===== src/rtl/ac_vlc_pkg.sv =====
// Shared types and helpers for the AC level VLC encoder.
// Optional build macro: AC_LEVEL_STATS_EN (see ac_level_vlc_encoder).
package ac_vlc_pkg;

  // History is saturated at this value; all larger levels share one codebook.
  localparam int unsigned MAX_PREV = 8;

  // T = switch threshold into the Exp-Golomb tail, k = Exp-Golomb order.
  typedef struct packed {
    logic [1:0] T;
    logic [1:0] k;
  } codebook_t;

  // Adaptive codebook selection from the previous nonzero |level|-1.
  function automatic codebook_t lvl_to_codebook(input logic [3:0] prev);
    codebook_t cb;
    if (prev == 4'd0)                cb = '{T: 2'd3, k: 2'd2};
    else if (prev == 4'd1)           cb = '{T: 2'd2, k: 2'd1};
    else if (prev == 4'd2)           cb = '{T: 2'd3, k: 2'd1};
    else if (prev == 4'd3)           cb = '{T: 2'd0, k: 2'd0};
    else if (prev < 4'(MAX_PREV))    cb = '{T: 2'd0, k: 2'd1};
    else                             cb = '{T: 2'd0, k: 2'd2};
    return cb;
  endfunction

endpackage


===== src/rtl/exp_golomb_len_enc.sv =====
// Combinational magnitude coder: unary prefix below threshold T, otherwise
// T zeros followed by an order-k Exp-Golomb code of (v-T). Leading zeros are
// implicit in the right-aligned code; only the length accounts for them.
module exp_golomb_len_enc #(
  parameter int V_W  = 19,
  parameter int CW_W = 48,
  localparam int LEN_W = $clog2(CW_W + 1),
  localparam int C_W   = CW_W - 1
) (
  input  logic [V_W-1:0]   v_i,
  input  logic [1:0]       t_i,
  input  logic [1:0]       k_i,
  output logic [C_W-1:0]   code_o,
  output logic [LEN_W-1:0] len_o
);

  localparam int M_W = V_W + 1;

  logic [M_W-1:0]   m;
  logic [LEN_W-1:0] n;

  // Build m = (v-T)+2^k, find its MSB position, then select unary or EG form.
  always_comb begin
    m = M_W'(v_i) - M_W'(t_i) + (M_W'(1) << k_i);
    n = '0;
    for (int i = 0; i < M_W; i++) begin
      if (m[i]) n = LEN_W'(i);
    end
    if (v_i < V_W'(t_i)) begin
      code_o = C_W'(1);
      len_o  = LEN_W'(v_i) + LEN_W'(1);
    end else begin
      code_o = C_W'(m);
      len_o  = LEN_W'(t_i) + (n << 1) - LEN_W'(k_i) + LEN_W'(1);
    end
  end

endmodule


===== src/rtl/ac_level_vlc_encoder.sv =====
// AC level VLC encoder: drops zero levels, picks an adaptive codebook from
// the previous nonzero level, emits LSB-aligned codeword + length.
// Two-stage pipeline with valid/ready backpressure on both sides.
// Optional build macro: AC_LEVEL_STATS_EN adds stat_coeffs / stat_bits.
module ac_level_vlc_encoder
  import ac_vlc_pkg::*;
#(
  parameter int COEFF_W = 20,
  parameter int CW_W    = 48,
  localparam int LEN_W  = $clog2(CW_W + 1)
) (
  input  logic                      clk,
  input  logic                      reset_n,
  input  logic                      in_valid,
  output logic                      in_ready,
  input  logic signed [COEFF_W-1:0] in_level,
  input  logic                      in_first,
  output logic                      out_valid,
  input  logic                      out_ready,
  output logic [CW_W-1:0]           out_codeword,
  output logic [LEN_W-1:0]          out_len
`ifdef AC_LEVEL_STATS_EN
  ,
  output logic [31:0]               stat_coeffs,
  output logic [31:0]               stat_bits
`endif
);

  localparam int V_W = COEFF_W - 1;

  logic               accept_p0;
  logic               sgn_p0;
  logic               nz_p0;
  logic [COEFF_W-1:0] mag_p0;
  logic [V_W-1:0]     v_p0;
  logic [3:0]         p_p0;
  codebook_t          cb_p0;

  logic [3:0]         prev_lvl_q, prev_lvl_d;
  logic               first_pend_q, first_pend_d;

  logic               vld_p1_q;
  logic [V_W-1:0]     v_p1_q;
  logic               sgn_p1_q;
  codebook_t          cb_p1_q;
  logic               ld_p2;

  logic               vld_p2_q;
  logic [CW_W-1:0]    cw_p2_q;
  logic [LEN_W-1:0]   len_p2_q;

  logic [CW_W-2:0]    mag_code;
  logic [LEN_W-1:0]   mag_len;

  assign ld_p2     = !vld_p2_q || out_ready;
  assign in_ready  = !vld_p1_q || ld_p2;
  assign accept_p0 = in_valid && in_ready;

  // Stage 0: magnitude, sign, codebook choice and history next-state.
  always_comb begin
    sgn_p0       = in_level[COEFF_W-1];
    nz_p0        = |in_level;
    mag_p0       = sgn_p0 ? $unsigned(-in_level) : $unsigned(in_level);
    v_p0         = V_W'(mag_p0 - COEFF_W'(1));
    p_p0         = (in_first || first_pend_q) ? 4'd1 : prev_lvl_q;
    cb_p0        = lvl_to_codebook(p_p0);
    prev_lvl_d   = prev_lvl_q;
    first_pend_d = first_pend_q;
    if (accept_p0) begin
      if (nz_p0) begin
        prev_lvl_d   = (v_p0 >= V_W'(MAX_PREV)) ? 4'(MAX_PREV) : v_p0[3:0];
        first_pend_d = 1'b0;
      end else if (in_first) begin
        first_pend_d = 1'b1;
      end
    end
  end

  // Control, history and output registers with asynchronous reset.
  always_ff @(posedge clk or negedge reset_n) begin
    if (!reset_n) begin
      prev_lvl_q   <= 4'd1;
      first_pend_q <= 1'b1;
      vld_p1_q     <= 1'b0;
      vld_p2_q     <= 1'b0;
      cw_p2_q      <= '0;
      len_p2_q     <= '0;
    end else begin
      prev_lvl_q   <= prev_lvl_d;
      first_pend_q <= first_pend_d;
      if (in_ready) vld_p1_q <= accept_p0 && nz_p0;
      if (ld_p2) begin
        vld_p2_q <= vld_p1_q;
        if (vld_p1_q) begin
          cw_p2_q  <= {mag_code, sgn_p1_q};
          len_p2_q <= mag_len + LEN_W'(1);
        end
      end
    end
  end

  // Stage 1 data: captured on every accepted beat, qualified by vld_p1_q.
  always_ff @(posedge clk) begin
    if (accept_p0) begin
      v_p1_q   <= v_p0;
      sgn_p1_q <= sgn_p0;
      cb_p1_q  <= cb_p0;
    end
  end

  // Stage 2: magnitude code build feeding the output register.
  exp_golomb_len_enc #(
    .V_W  (V_W),
    .CW_W (CW_W)
  ) u_eg (
    .v_i    (v_p1_q),
    .t_i    (cb_p1_q.T),
    .k_i    (cb_p1_q.k),
    .code_o (mag_code),
    .len_o  (mag_len)
  );

  assign out_valid    = vld_p2_q;
  assign out_codeword = cw_p2_q;
  assign out_len      = len_p2_q;

`ifdef AC_LEVEL_STATS_EN
  // Per-block statistics; a new block restarts counting before its first codeword.
  always_ff @(posedge clk or negedge reset_n) begin
    if (!reset_n) begin
      stat_coeffs <= '0;
      stat_bits   <= '0;
    end else if (accept_p0 && in_first) begin
      stat_coeffs <= '0;
      stat_bits   <= '0;
    end else if (out_valid && out_ready) begin
      stat_coeffs <= stat_coeffs + 32'd1;
      stat_bits   <= stat_bits + 32'(out_len);
    end
  end
`endif

endmodule

===== config.mk =====
export PLATFORM = ihp-sg13g2
export DESIGN_NAME = ac_level_vlc_encoder
export DESIGN_NICKNAME = d
export VERILOG_FILES = /design/src/rtl/ac_vlc_pkg.sv /design/src/rtl/exp_golomb_len_enc.sv /design/src/rtl/ac_level_vlc_encoder.sv
export SDC_FILE = /design/constraint.sdc
export NUM_CORES = 1
export LEC_CHECK = 0
export BUFFER_PORTS_ARGS = -buffer_cell sg13g2_buf_2
export CAP_MARGIN = 20
export CORE_MARGIN = 22
export CORE_UTILIZATION = 60
export DETAILED_ROUTE_END_ITERATION = 8
export PLACE_DENSITY = 0.82
export SLEW_MARGIN = 15
export SYNTH_ARGS = -nofsm -noshare
export SYNTH_HDL_FRONTEND = slang
export SYNTH_HIERARCHICAL = 1
export SYNTH_SLANG_ARGS = --single-unit

===== constraint.sdc =====
create_clock -name clk -period 4.25 [get_ports clk]
set_input_delay 0.85 -clock clk [delete_from_list [all_inputs] [get_ports clk]]
set_output_delay 0.85 -clock clk [all_outputs]
set_load 0.02 [all_outputs]

* Word-level counts from Yosys, hierarchy flattened *
Cells that the tools add are included.

word-level totals
  flip-flop bits (word level) = 85
  input bits = 25
  output and inout bits = 56
  logic and storage cells = 71

operators by class
  add/subtract/negate cells = 9
  $lt $le $gt $ge = 3
  equal/unequal tests = 3
  shift operators = 1
  muxes and demuxes = 30
  reductions and logical operators = 14

operator list
  cell                     number
  $mux W5                  17
  $add A20 B20 Y20         1
  $mux W20                 1
  $reduce_or A20 Y1        1
  $shl A1 B2 Y20 const A   1
  $sub A19 B2 Y20          1
  $ge A19 B4 Y1 const B    1
  $lt A19 B2 Y1            1
  $mux W19                 1
  $neg A19 Y19             1
  $sub A19 B1 Y19 const B  1
  $add A6 B1 Y6 const B    3
  $eq A4 B2 Y1 const B     2
  $mux W4                  2
  $add A2 B6 Y6            1
  $mux W2                  3
  $mux W3                  2
  $mux W6                  1
  $reduce_and A2 Y1        3
  $sub A6 B2 Y6            1
  $eq A4 B1 Y1 const B     1
  $logic_not A4 Y1         1
  $lt A4 B4 Y1 const B     1
  $logic_or A1 B1 Y1       3
  other kinds (5)          9

* Longest topological paths before layout *
Gate-level depths: netlist of run 1.

  word-level depth = 26
  depth in mapped cells = 22
  gate-level depth less buffers = 18

* By module *
The synthesis of run 1 kept the hierarchy.

by module, submodules not included
  module                times used  cells each  area each (µm²)  seq. area each (µm²)
  ac_level_vlc_encoder  1           350         7095.9           4164.0
  exp_golomb_len_enc    1           382         3828.0           0.0

* Worst setup path after synthesis of run 1 *
Ideal clock, no wire load.

  kind = flip-flop to flip-flop
  start = register cb_p1_q[3] in the netlist's numbering
  end = register len_p2_q[5], in the netlist out_len[5]
  library setup time = 119 ps
  arrival = 2829 ps
  data required time = 4131 ps
  setup slack = 1303 ps
  cell stages (with the launch flop) = 22
  path buffers = 3
  period minus slack after synthesis = 2947 ps
  path through = dfrbpq_1 -> buf_4 -> xor2_1 -> mux2_1 -> a21o_1 -> a221oi_1 -> buf_2 -> a21o_2 -> buf_8 -> mux2_1 -> xnor2_1 -> a21oi_1 -> o21ai_1 -> a22oi_1 -> a21oi_2 -> nor2b_2 -> a21o_1 -> a21o_1 -> nand4_1 -> nor2_1 -> xor2_1 -> mux2_1

between the ends
  longest elaborated chain between the ends = 26
  elaborated cells between the ends (all ways) = 27
  those cells by class = 6 x add/sub; 1 x order compare; 20 x mux

ends and longest elaborated chain
  what                      RTL line                     source
  start: declaration        ac_level_vlc_encoder.sv:45   codebook_t cb_p1_q;
  start signal: assignment  ac_level_vlc_encoder.sv:107  cb_p1_q <= cb_p0;
  $sub A19 B2 Y20           exp_golomb_len_enc.sv:24     m = M_W'(v_i) - M_W'(t_i) + (M_W'(1) << k_i);
  $add A20 B20 Y20          exp_golomb_len_enc.sv:24
  $mux W1                   exp_golomb_len_enc.sv:27     if (m[i]) n = LEN_W'(i);
  $mux W2                   exp_golomb_len_enc.sv:27
  $mux W5 (17 in series)    exp_golomb_len_enc.sv:27
  $add A2 B6 Y6             exp_golomb_len_enc.sv:34     len_o = LEN_W'(t_i) + (n << 1) - LEN_W'(k_i) + LEN_W'(1);
  $sub A6 B2 Y6             exp_golomb_len_enc.sv:34
  $add A6 B1 Y6             exp_golomb_len_enc.sv:34
  $mux W6 *                 exp_golomb_len_enc.sv:29     if (v_i < V_W'(t_i)) begin
  via mag_len[3]            ac_level_vlc_encoder.sv:53   logic [LEN_W-1:0] mag_len;
  $add A6 B1 Y6 *           ac_level_vlc_encoder.sv:96   len_p2_q <= mag_len + LEN_W'(1);
  end signal: assignment    ac_level_vlc_encoder.sv:96
  end: declaration          ac_level_vlc_encoder.sv:50   logic [LEN_W-1:0] len_p2_q;

Mark *: on every way through the listed nets, which the timed path passes. The rest lies on a longest branch.
A chain may end at the register's enable or synchronous reset.

* Worst setup path in the final report of run 1 *
  start = register cb_p1_q[1] in the netlist's numbering
  end = register len_p2_q[5], in the netlist out_len[5]

between the ends
  longest elaborated chain between the ends = 26

ends and longest elaborated chain
  what                    RTL line
  $shl A1 B2 Y20          exp_golomb_len_enc.sv:24
  $add A20 B20 Y20        exp_golomb_len_enc.sv:24
  $mux W1                 exp_golomb_len_enc.sv:27
  $mux W2                 exp_golomb_len_enc.sv:27
  $mux W5 (17 in series)  exp_golomb_len_enc.sv:27
  $add A2 B6 Y6           exp_golomb_len_enc.sv:34
  $sub A6 B2 Y6 *         exp_golomb_len_enc.sv:34
  $add A6 B1 Y6 *         exp_golomb_len_enc.sv:34
  $mux W6 *               exp_golomb_len_enc.sv:29
  via mag_len[2]          ac_level_vlc_encoder.sv:53
  $add A6 B1 Y6 *         ac_level_vlc_encoder.sv:96

Marked as above.

==> results of run 1 <==
logic make-up (layout without fill, tap and decap cells):
kind of cell              count (synthesis)  after routing  share of synthesized area
AOI/OAI and AO/OA                       135            135                      0.128
xor gates and xnor gates                 57             57                     0.0757
buffers and inverters                    95            184                     0.0666
DFF                                      85             85                      0.381
muxes                                    64             64                      0.106
other                                     2             51                    0.00133
and+or+nand+nor                         294            294                      0.241
sequential cells by signal, summed over array words and instances (netlist names), 4 cells and up:
register,cells
cb_p1_q,4
out_codeword,48
out_len,6
prev_lvl_q,4
v_p1_q,19
critical path: stages (launching register included):
cell	delay, ns
dfrbpq_1	0.23
buf_1	0.18
buf_1	0.16
nand3_1	0.17
o21ai_1	0.12
xnor2_1	0.32
a21o_2	0.24
buf_1	0.15
a21oi_1	0.11
nor3_2	0.20
and3_1	0.18
and3_1	0.13
a221oi_1	0.12
nand2b_2	0.19
xnor2_1	0.13
xnor2_1	0.11
nor2_1	0.15
nand4_1	0.19
nor2_1	0.10
xor2_1	0.12
mux2_1	0.11
cell type report:
class | count | share of cell area
sequential | 85 | 0.340
clock buffer | 17 | 0.0320
clock inverter | 11 | 0.00490
tie | 51 | 0.0303
multi-input combinational | 550 | 0.492
timing repair buffer | 128 | 0.0878
inverter | 28 | 0.0125
per-layer routing:
layer	track usage	up-vias	wire length, µm
Metal1	-	2800	-
Metal2	0.246	2522	11300
Metal3	0.131	237	8920
Metal4	0.00434	0	1310
Metal5	0	-	0
worst max-delay path by stage:
stage	start	end	slack, ns	depth (start not counted)
3_5_place_dp	cb_p1_q[1]	out_len[5]	0.84	20
3_3_place_gp	cb_p1_q[1]	out_len[5]	0.99	19
6_report	cb_p1_q[1]	out_len[5]	0.73	20
4_1_cts	cb_p1_q[1]	out_len[5]	0.80	20
2_1_floorplan	cb_p1_q[3]	out_len[5]	1.30	21
5_1_grt	cb_p1_q[3]	out_len[5]	0.49	20
cell usage in the layout (no fill, tap or decap), types with 16 or more instances in the layout:
cell,instances
buf_2,80
inv_1,39
nand2_1,71
buf_8,16
nor4_1,18
nor3_1,23
a21oi_1,29
nand3_1,20
mux2_1,64
dfrbpq_1,85
xor2_1,23
nor2_1,57
nor2b_1,16
buf_1,48
tiehi,24
nand2b_1,24
xnor2_1,34
tielo,27
o21ai_1,60
synthesized netlist by cell type:
cell type | number | area share
nand3b_1 | 3 | 0.0035
nor4_1 | 18 | 0.018
dfrbpq_1 | 85 | 0.38
nand2b_2 | 1 | 0.0013
buf_2 | 5 | 0.0042
tiehi | 1 | 0.00066
buf_4 | 2 | 0.0027
o21ai_1 | 60 | 0.050
or3_1 | 4 | 0.0047
nand4_1 | 11 | 0.011
nand3_1 | 20 | 0.017
a21o_1 | 14 | 0.016
a21oi_1 | 29 | 0.024
nor2b_1 | 16 | 0.013
xnor2_1 | 34 | 0.045
nor2b_2 | 1 | 0.0012
mux2_1 | 64 | 0.11
a21oi_2 | 3 | 0.0040
a21o_2 | 1 | 0.0013
nor2_1 | 57 | 0.038
inv_1 | 28 | 0.014
a221oi_1 | 14 | 0.019
buf_1 | 56 | 0.037
and4_1 | 4 | 0.0053
a22oi_1 | 14 | 0.014
and2_1 | 11 | 0.0091
tielo | 1 | 0.00066
nor3_1 | 23 | 0.019
or2_1 | 12 | 0.010
nand2b_1 | 24 | 0.020
and3_1 | 10 | 0.012
buf_8 | 4 | 0.0086
nor3_2 | 4 | 0.0060
nand2_1 | 71 | 0.047
or4_1 | 4 | 0.0053
xor2_1 | 23 | 0.031
per-stage QoR:
| step | utilization | worst slack (ns) | cell area, µm² | hold slack [ns] | instances |
|---|---|---|---|---|---|
| 3_5_place_dp | 0.662 | 0.835 | 11800 | 0.278 | 842 |
| 6_report | 0.688 | 0.726 | 12200 | 0.286 | 870 |
| 2_1_floorplan | - | 1.30 | 11300 | 0.260 | 781 |
| 3_3_place_gp | 0.662 | 0.988 | 11800 | 0.275 | 842 |
| 4_1_cts | 0.688 | 0.799 | 12200 | 0.289 | 870 |
| 5_1_grt | 0.688 | 0.490 | 12200 | 0.311 | 870 |
power groups by stage:
stage	combinational (µW)	sequential (µW)	clock, µW
5_1_grt	1110	1460	549
3_3_place_gp	989	1440	0
3_5_place_dp	1020	1450	0
4_1_cts	1020	1440	513
2_1_floorplan	651	1520	0
6_report	1020	1440	503
==> impl_metrics.py, run 1 <==
metrics = {
    "floorplanning": {
        "pin_count": 81,
        "die_height_um": 179,
        "tap_cells": 0,
        "std_cell_rows": 35,
        "floorplan.die_area_mm2": 0.0320,
        "floorplan.initialDensity": 0.614,
        "core_area_mm2": 0.0178,
        "die_w_um": 179,
    },
    "finish": {
        "filler_cell_count": 861,
        "drive_gt1_frac": 0.123,
        "area_taken_by_multi_input_logic_gates_mm2": 0.00602,
        "layout.nets": 886,
        "antenna_cells_inserted": 0,
        "area_delta_synth_final_pct": 12.0,
        "seqCellArea_mm2": 0.00416,
    },
    "cts": {
        "cts_inserted_buffers": 17,
        "postCtsSetupBuffers": 0,
        "clock_root_cell": "buf_4",
        "clk_latency_ns": 0.34,
        "cts_repair_resizes": 0,
        "tritoncts": "built",
        "postCtsHoldBufs": 0,
        "ctsHtreeMaxLevel": 4,
        "cts.clk_slew.worst_paths_ns": 0.04,
        "clk_path_buf_depth": 2,
        "cts.sinks": 85,
    },
    "pwr": {
        "pwr-share-clk": 0.170,
        "power_density_mw_per_mm2": 243,
        "power.leakage_uw": 0.421,
        "internal_power_component_uw": 2080,
        "share_seq_of_total_power": 0.486,
        "power.share.switching": 0.298,
        "fin_total_pwr_uw": 2970,
        "irDropWorstVdd_v": 0.00568,
        "comb_power_share": 0.345,
        "switchingPower_uw": 886,
    },
    "grt": {
        "total_global_routing_overflow": 0,
        "grt_pass1_vias": 5438,
        "grt_usage": 0.0917,
        "grt_max_degree": 17,
        "grt_pass1_wl_um": 34200,
        "antenna_violations_before_repair": 0,
    },
    "min_path": {
        "timing.hold.worst_endpoint": "out_len[4]",
        "worstHoldStart": "out_len[4]",
        "number_of_cells_on_the_worst_hold_path": 2,
        "hold_path_class": "flip-flop to flip-flop",
    },
    "timing": {
        "timing.max_slew.rel_slack": 0.857,
        "final_period_minus_worst_setup_slack_ns": 3.52,
        "clock_skew_ns": 0.0124,
        "tns_ns": 0,
        "timing.final.hold_violations": 0,
        "drv_fanout": 1,
        "worst_slew_pin_slew_ns": 0.359,
        "final.period_utilization": 0.829,
        "setup-violations-final": 0,
        "fmaxAchievable_mhz": 284,
        "final-max-slew-violation-count": 0,
        "rsz0062_at_grt": "no",
    },
    "worst_setup_path": {
        "crit_path_end_kind": "flip-flop",
        "critical_path.reg2reg.endpoint": "out_len[5]",
        "worstRegToRegCells": 20,
        "r2r_slack_ns": 0.73,
        "critPathArrivalTime_ns": 3.75,
        "worst_setup_path_start_kind": "flip-flop",
        "worst_setup_path_category": "flip-flop to flip-flop",
        "crit_fanout": 8,
        "crit-reg2reg-launch": "cb_p1_q[1]",
        "timing.critical_path.required_ns": 4.47,
    },
    "placed_design": {
        "dp.final_hpwl_um": 17600,
        "io_buffer_count": 80,
        "gp_congestion": 0.515,
    },
    "route": {
        "drt-total-wl_um": 21500,
        "drtAntennaViolNets": 0,
        "first_pass_iters": 4,
        "avgViaCountPerCell": 6.39,
        "drcViolationCount": 0,
        "routedWlPerCell_um": 24.8,
        "route.vias.total": 5559,
        "first_iter_violations": 369,
    },
    "synthesis": {
        "yosysUniqueCellTypes": 36,
        "cell_area_after_synthesis_mm2": 0.0109,
        "syn_avg_cell_area_um2": 14.9,
        "yosysSeqAreaShare": 0.381,
        "synthesis.yosys.warnings": 4,
        "synth-seq-cells": 85,
        "cell_count_after_synthesis": 732,
    },
    "outcome": {
        "failed_checks": "max-fanout violations",
        "status": "finished with violations",
    },
    "run": {
        "timing.max_cap.violations": 0,
    },
}
No activity file was read; power rests on OpenSTA's default activity.
==> run 2, diff against run 1 <==
- CORE_UTILIZATION: 60 -> 55
- PLACE_DENSITY: 0.82 -> 0.79
- clock period: 4.25 -> 3.1 ns (I/O delays scaled with it)
==> impl_metrics.py, run 2 (synthesis results as in run 1) <==
metrics = {
    "outcome": {
        "status": "finished with violations",
        "failed_checks": "max-fanout violations",
    },
    "cts": {
        "clk_path_buf_depth": 2,
        "cts_inserted_buffers": 17,
        "clk_latency_ns": 0.30,
        "tritoncts": "built",
        "ctsHtreeMaxLevel": 4,
        "cts.clk_slew.worst_paths_ns": 0.03,
        "clock_root_cell": "buf_8",
        "cts.sinks": 85,
    },
    "pwr": {
        "pwr-share-clk": 0.248,
        "internal_power_component_uw": 3310,
        "share_seq_of_total_power": 0.427,
        "power.leakage_uw": 0.508,
        "fin_total_pwr_uw": 4660,
        "power.share.switching": 0.290,
        "power_density_mw_per_mm2": 360,
        "switchingPower_uw": 1350,
        "comb_power_share": 0.325,
        "irDropWorstVdd_v": 0.00701,
    },
    "floorplanning": {
        "core_area_mm2": 0.0197,
        "std_cell_rows": 37,
        "floorplan.initialDensity": 0.555,
        "tap_cells": 0,
        "die_height_um": 185,
        "pin_count": 81,
        "die_w_um": 185,
        "floorplan.die_area_mm2": 0.0342,
    },
    "worst_setup_path": {
        "path_delay_family": "compound AO/OA/AOI/OAI gates",
        "critPathArrivalTime_ns": 3.27,
        "crit_path_end_kind": "flip-flop",
        "timing.critical_path.required_ns": 3.28,
        "slowest_cell_delay_on_critical_path_ns": 0.22,
        "crit_chain": "xor2_1, mux2_1, a21o_1, a221oi_1, buf_4, buf_2, o21ai_1, nor3_1, a221oi_1, a221oi_1, o21ai_1, a221oi_1, buf_2, mux2_1, or4_1, o21ai_1, a21o_1, nand4_1, nor2_1, xor2_1, mux2_1",
        "worst_path_max_delay_cell": "mux2_1",
        "crit_fanout": 6,
        "worst_setup_path_category": "flip-flop to flip-flop",
        "critPathMostFrequentCell": "a221oi_1",
        "worst_setup_path_start_kind": "flip-flop",
        "cp.buffers_inverters": 3,
    },
    "run": {
        "timing.max_cap.violations": 0,
    },
    "route": {
        "routedWlPerCell_um": 24.6,
        "drt-total-wl_um": 22500,
        "avgViaCountPerCell": 6.31,
        "wl_metal3_um": 9400,
        "top_signal_layer_used": "Metal4",
        "drtAntennaViolNets": 0,
        "first_iter_violations": 421,
        "route.vias.total": 5764,
        "route.layer.metal2.wl_um": 11800,
        "drcViolationCount": 0,
        "first_pass_iters": 4,
        "metal4_wirelength_um": 1360,
    },
    "timing": {
        "fmaxAchievable_mhz": 324,
        "drv_fanout": 1,
        "final-max-slew-violation-count": 0,
        "setup-violations-final": 0,
        "rsz0062_at_grt": "yes",
        "fin_ws_ns": 0.0102,
        "timing.max_slew.rel_slack": 0.834,
        "timing.final.hold_violations": 0,
        "clock_skew_ns": 0.00644,
        "final_period_minus_worst_setup_slack_ns": 3.09,
        "tns_ns": 0,
        "final.period_utilization": 0.997,
        "worst_slew_pin_slew_ns": 0.417,
    },
    "finish": {
        "final_cell_mix": "88 x buf_2, 82 x buf_1, 81 x dfrbpq_1",
        "area_of_all_placed_cells_without_fillers_mm2": 0.0130,
        "mostFrequentLayoutCell": "buf_2",
        "postLayoutCoreUtil": 0.659,
        "antenna_cells_inserted": 0,
        "layout.nets": 930,
        "area_taken_by_multi_input_logic_gates_mm2": 0.00603,
        "drive_gt1_frac": 0.135,
        "filler_cell_count": 941,
        "seqCellArea_mm2": 0.00417,
        "largest_reg_flops": 48,
        "area_delta_synth_final_pct": 18.6,
    },
    "placed_design": {
        "io_buffer_count": 80,
        "dp.final_hpwl_um": 17500,
        "gp_congestion": 0.518,
        "dp_slack_ns": -0.0216,
        "detailed_place.area_mm2": 0.0119,
    },
    "grt": {
        "grt_usage": 0.0874,
        "total_global_routing_overflow": 0,
        "antenna_violations_before_repair": 0,
        "grt_pass1_wl_um": 35100,
        "grt_pass1_vias": 5611,
        "grt_max_degree": 17,
    },
    "min_path": {
        "hold_path_class": "flip-flop to flip-flop",
    },
}
run 2: changes by cell type in the layout (fill, tap and decap cells not counted), sizes merged:
cell / previous run / this run
buf: 145 / 189
run 2: worst paths after layout:
check                      startpoint          endpoint  slack (ns)  cells after the start
min                        out_len[4]        out_len[4]        0.28                      2
max in group asynchronous     reset_n  out_codeword[27]        1.91                      4
min reg2reg                out_len[4]        out_len[4]        0.28                      2
min in group asynchronous     reset_n  out_codeword[36]        0.56                      1
max                         v_p1_q[1]        out_len[5]        0.01                     21
max reg2reg                 v_p1_q[1]        out_len[5]        0.01                     21
run 2: layout make-up:
| class | count | area share |
|---|---|---|
| Tie cell | 51 | 0.0286 |
| Sequential cell | 85 | 0.322 |
| Clock inverter | 11 | 0.00462 |
| Multi-Input combinational cell | 550 | 0.465 |
| Clock buffer | 17 | 0.0579 |
| Timing Repair Buffer | 172 | 0.110 |
| Inverter | 28 | 0.0118 |
run 2: timing repair:
action	CTS	global route
gates resized for setup	0	12
hold buffers	0	0
setup endpoints to repair	1	4
pin swaps	2	18
setup buffers	3	22
run 2: power groups by stage:
| stage | Combinational (µW) | Clock (µW) | Sequential [µW] |
|---|---|---|---|
| 5_1_grt | 1640 | 1220 | 2020 |
| 3_5_place_dp | 1430 | 0 | 2000 |
| 6_report | 1510 | 1160 | 1990 |
| 2_1_floorplan | 893 | 0 | 2080 |
| 4_1_cts | 1440 | 1170 | 1990 |
| 3_3_place_gp | 1390 | 0 | 1980 |
run 2: layer usage:
| metal | global-route usage | vias to the layer above |
|---|---|---|
| Metal4 | 0.00399 | 0 |
| Metal2 | 0.228 | 2638 |
| Metal5 | 0 | - |
| Metal3 | 0.130 | 237 |
| Metal1 | - | 2889 |
run 2: tightest hold or removal path, cell delays in order, from the launching register on:
cell	delay [ns]
dfrbpq_1	0.18
nand2_1	0.04
o21ai_1	0.04
run 2: stage by stage:
stage	instances	hold WS (ns)
6_report	914	0.285
5_1_grt	914	0.310
4_1_cts	892	0.288
3_5_place_dp	861	0.280
3_3_place_gp	861	0.277
2_1_floorplan	781	0.260
==> run 3, diff against run 2 <==
- CELL_PAD_IN_SITES_DETAIL_PLACEMENT: default -> 0
- CELL_PAD_IN_SITES_GLOBAL_PLACEMENT: default -> 1
- CORE_UTILIZATION: 55 -> 43
- CTS_CLUSTER_SIZE: default -> 8
- PLACE_DENSITY: 0.79 -> default
- PLACE_DENSITY_LB_ADDON: default -> 0.1
==> impl_metrics.py, run 3 (synthesis results as in run 1) <==
metrics = {
    "outcome": {
        "status": "finished with violations",
        "failed_checks": "max-fanout violations",
    },
    "pwr": {
        "power.leakage_uw": 0.789,
        "fin_total_pwr_uw": 4600,
        "power_density_mw_per_mm2": 354,
        "irDropWorstVdd_v": 0.00678,
    },
    "route": {
        "route.vias.total": 5566,
        "routedWlPerCell_um": 24.5,
        "avgViaCountPerCell": 6.08,
        "drcViolationCount": 0,
        "drtAntennaViolNets": 0,
        "first_pass_iters": 5,
        "first_iter_violations": 332,
        "drt-total-wl_um": 22400,
    },
    "finish": {
        "layout.nets": 931,
        "mostFrequentLayoutCell": "buf_2",
        "antenna_cells_inserted": 0,
        "drive_gt1_frac": 0.136,
        "final_cell_mix": "87 x buf_2, 84 x buf_1, 82 x dfrbpq_1",
        "filler_cell_count": 1466,
        "area_delta_synth_final_pct": 18.8,
        "layoutNonFillerInstCount": 915,
        "largest_reg_flops": 48,
        "area_of_all_placed_cells_without_fillers_mm2": 0.0130,
    },
    "grt": {
        "grt_pass1_wl_um": 35200,
        "grt_usage": 0.0721,
        "grt_max_degree": 17,
        "total_global_routing_overflow": 0,
        "antenna_violations_before_repair": 0,
        "grt_pass1_vias": 5589,
    },
    "placed_design": {
        "dp.final_hpwl_um": 18400,
        "detailed_place.area_mm2": 0.0120,
        "io_buffer_count": 80,
        "gp_congestion": 0.544,
        "placed_cells": 869,
    },
    "timing": {
        "worst_slew_pin_slew_ns": 0.400,
        "final_period_minus_worst_setup_slack_ns": 2.98,
        "timing.final.hold_violations": 0,
        "timing.max_slew.rel_slack": 0.840,
        "fmaxAchievable_mhz": 335,
        "drv_fanout": 1,
        "setup-violations-final": 0,
        "final.period_utilization": 0.962,
        "final-max-slew-violation-count": 0,
        "rsz0062_at_grt": "yes",
        "clock_skew_ns": 0.00885,
    },
    "worst_setup_path": {
        "worst_setup_path_category": "flip-flop to flip-flop",
        "critPathMostFrequentCell": "a21o_1",
        "slowest_cell_delay_on_critical_path_ns": 0.22,
        "crit_fanout": 6,
        "crit-reg2reg-launch": "cb_p1_q[0]",
        "worstRegToRegCells": 20,
        "crit_chain": "nor2b_1, a22oi_1, a21o_1, a221oi_1, a21o_2, buf_1, mux2_1, a221oi_1, nor2b_1, o21ai_1, a22oi_1, buf_1, nor2_1, a21o_1, o21ai_1, a21o_1, nand4_1, nor2_1, xor2_1, mux2_1",
        "crit_path_end_kind": "flip-flop",
        "r2r_slack_ns": 0.12,
        "timing.critical_path.required_ns": 3.28,
        "worst_setup_path_start_kind": "flip-flop",
        "cp.buffers_inverters": 2,
        "worst_path_max_delay_cell": "dfrbpq_1",
        "path_delay_family": "compound AO/OA/AOI/OAI gates",
        "critical_path.reg2reg.endpoint": "out_len[5]",
        "critPathArrivalTime_ns": 3.16,
    },
    "cts": {
        "clk_path_buf_depth": 2,
        "cts.clk_slew.worst_paths_ns": 0.03,
        "clock_root_cell": "buf_8",
        "cts_inserted_buffers": 17,
        "cts.sinks": 85,
        "tritoncts": "built",
        "clk_latency_ns": 0.30,
        "ctsHtreeMaxLevel": 4,
        "postCtsHoldBufs": 0,
    },
    "floorplanning": {
        "core_area_mm2": 0.0246,
        "die_w_um": 203,
        "floorplan.initialDensity": 0.444,
        "tap_cells": 0,
        "pin_count": 81,
        "std_cell_rows": 41,
        "die_height_um": 203,
        "floorplan.die_area_mm2": 0.0414,
    },
    "min_path": {
        "worstHoldStart": "sgn_p1_q",
        "number_of_cells_on_the_worst_hold_path": 2,
        "hold_path_class": "flip-flop to flip-flop",
        "timing.hold.worst_endpoint": "sgn_p1_q",
    },
    "run": {
        "timing.max_cap.violations": 0,
    },
}
[run 3: final cells by class]
type / count / area [µm²] / share of cell area
multi-input cells: 550 / 6040 / 0.465
flip-flops and latches: 85 / 4170 / 0.321
inverters: 28 / 152 / 0.0117
tie cells: 51 / 370 / 0.0285
clock inverters: 11 / 59.9 / 0.00461
clock buffers: 17 / 749 / 0.0577
repair buffers: 173 / 1440 / 0.111
[run 3: metrics by stage]
stage          setup WS [ns]  hold slack [ns]   util  TNS [ns]
2_1_floorplan          0.153            0.260      -         0
3_3_place_gp           0.133            0.272  0.487         0
3_5_place_dp         -0.0164            0.276  0.487   -0.0164
4_1_cts               0.0369            0.285  0.520         0
5_1_grt               -0.140            0.299  0.527    -0.253
6_report               0.117            0.284  0.527         0
[run 3: how the worst max path moves through the flow]
stage / end / startpoint / cells after the start / slack [ns]
finish: out_len[5] / cb_p1_q[0] / 20 / 0.12
global route: out_len[5] / v_p1_q[1] / 20 / -0.14
CTS: out_len[5] / cb_p1_q[3] / 19 / 0.04
detailed placement: out_len[5] / cb_p1_q[3] / 19 / -0.02
global placement: out_len[5] / v_p1_q[1] / 19 / 0.13
floorplan: out_len[5] / cb_p1_q[3] / 21 / 0.15
[run 3: power by group]
| part | internal (µW) | total (µW) | switching (µW) |
|---|---|---|---|
| Sequential | 1850 | 1980 | 127 |
| Clock | 782 | 1140 | 352 |
| Combinational | 673 | 1480 | 809 |
| Total | 3310 | 4600 | 1290 |
[run 3: what timing repair did]
| action | CTS | global route |
|---|---|---|
| pin swaps | 0 | 14 |
| endpoints found under the setup margin | 1 | 3 |
| resized for setup | 1 | 12 |
| setup buffers | 0 | 18 |
[run 3: routing by layer]
metal	up-vias	wire (µm)	part of all wire	global-route usage
Metal3	164	10100	0.45	0.118
Metal1	2895	-	-	-
Metal4	0	1140	0.051	0.00341
Metal2	2507	11200	0.50	0.173
Metal5	-	0	0	0
[run 3: worst min-delay path, stage by stage, from the launching register on]
cell and delay, ns:
dfrbpq_1 0.17, nand2_1 0.04, o21ai_1 0.04
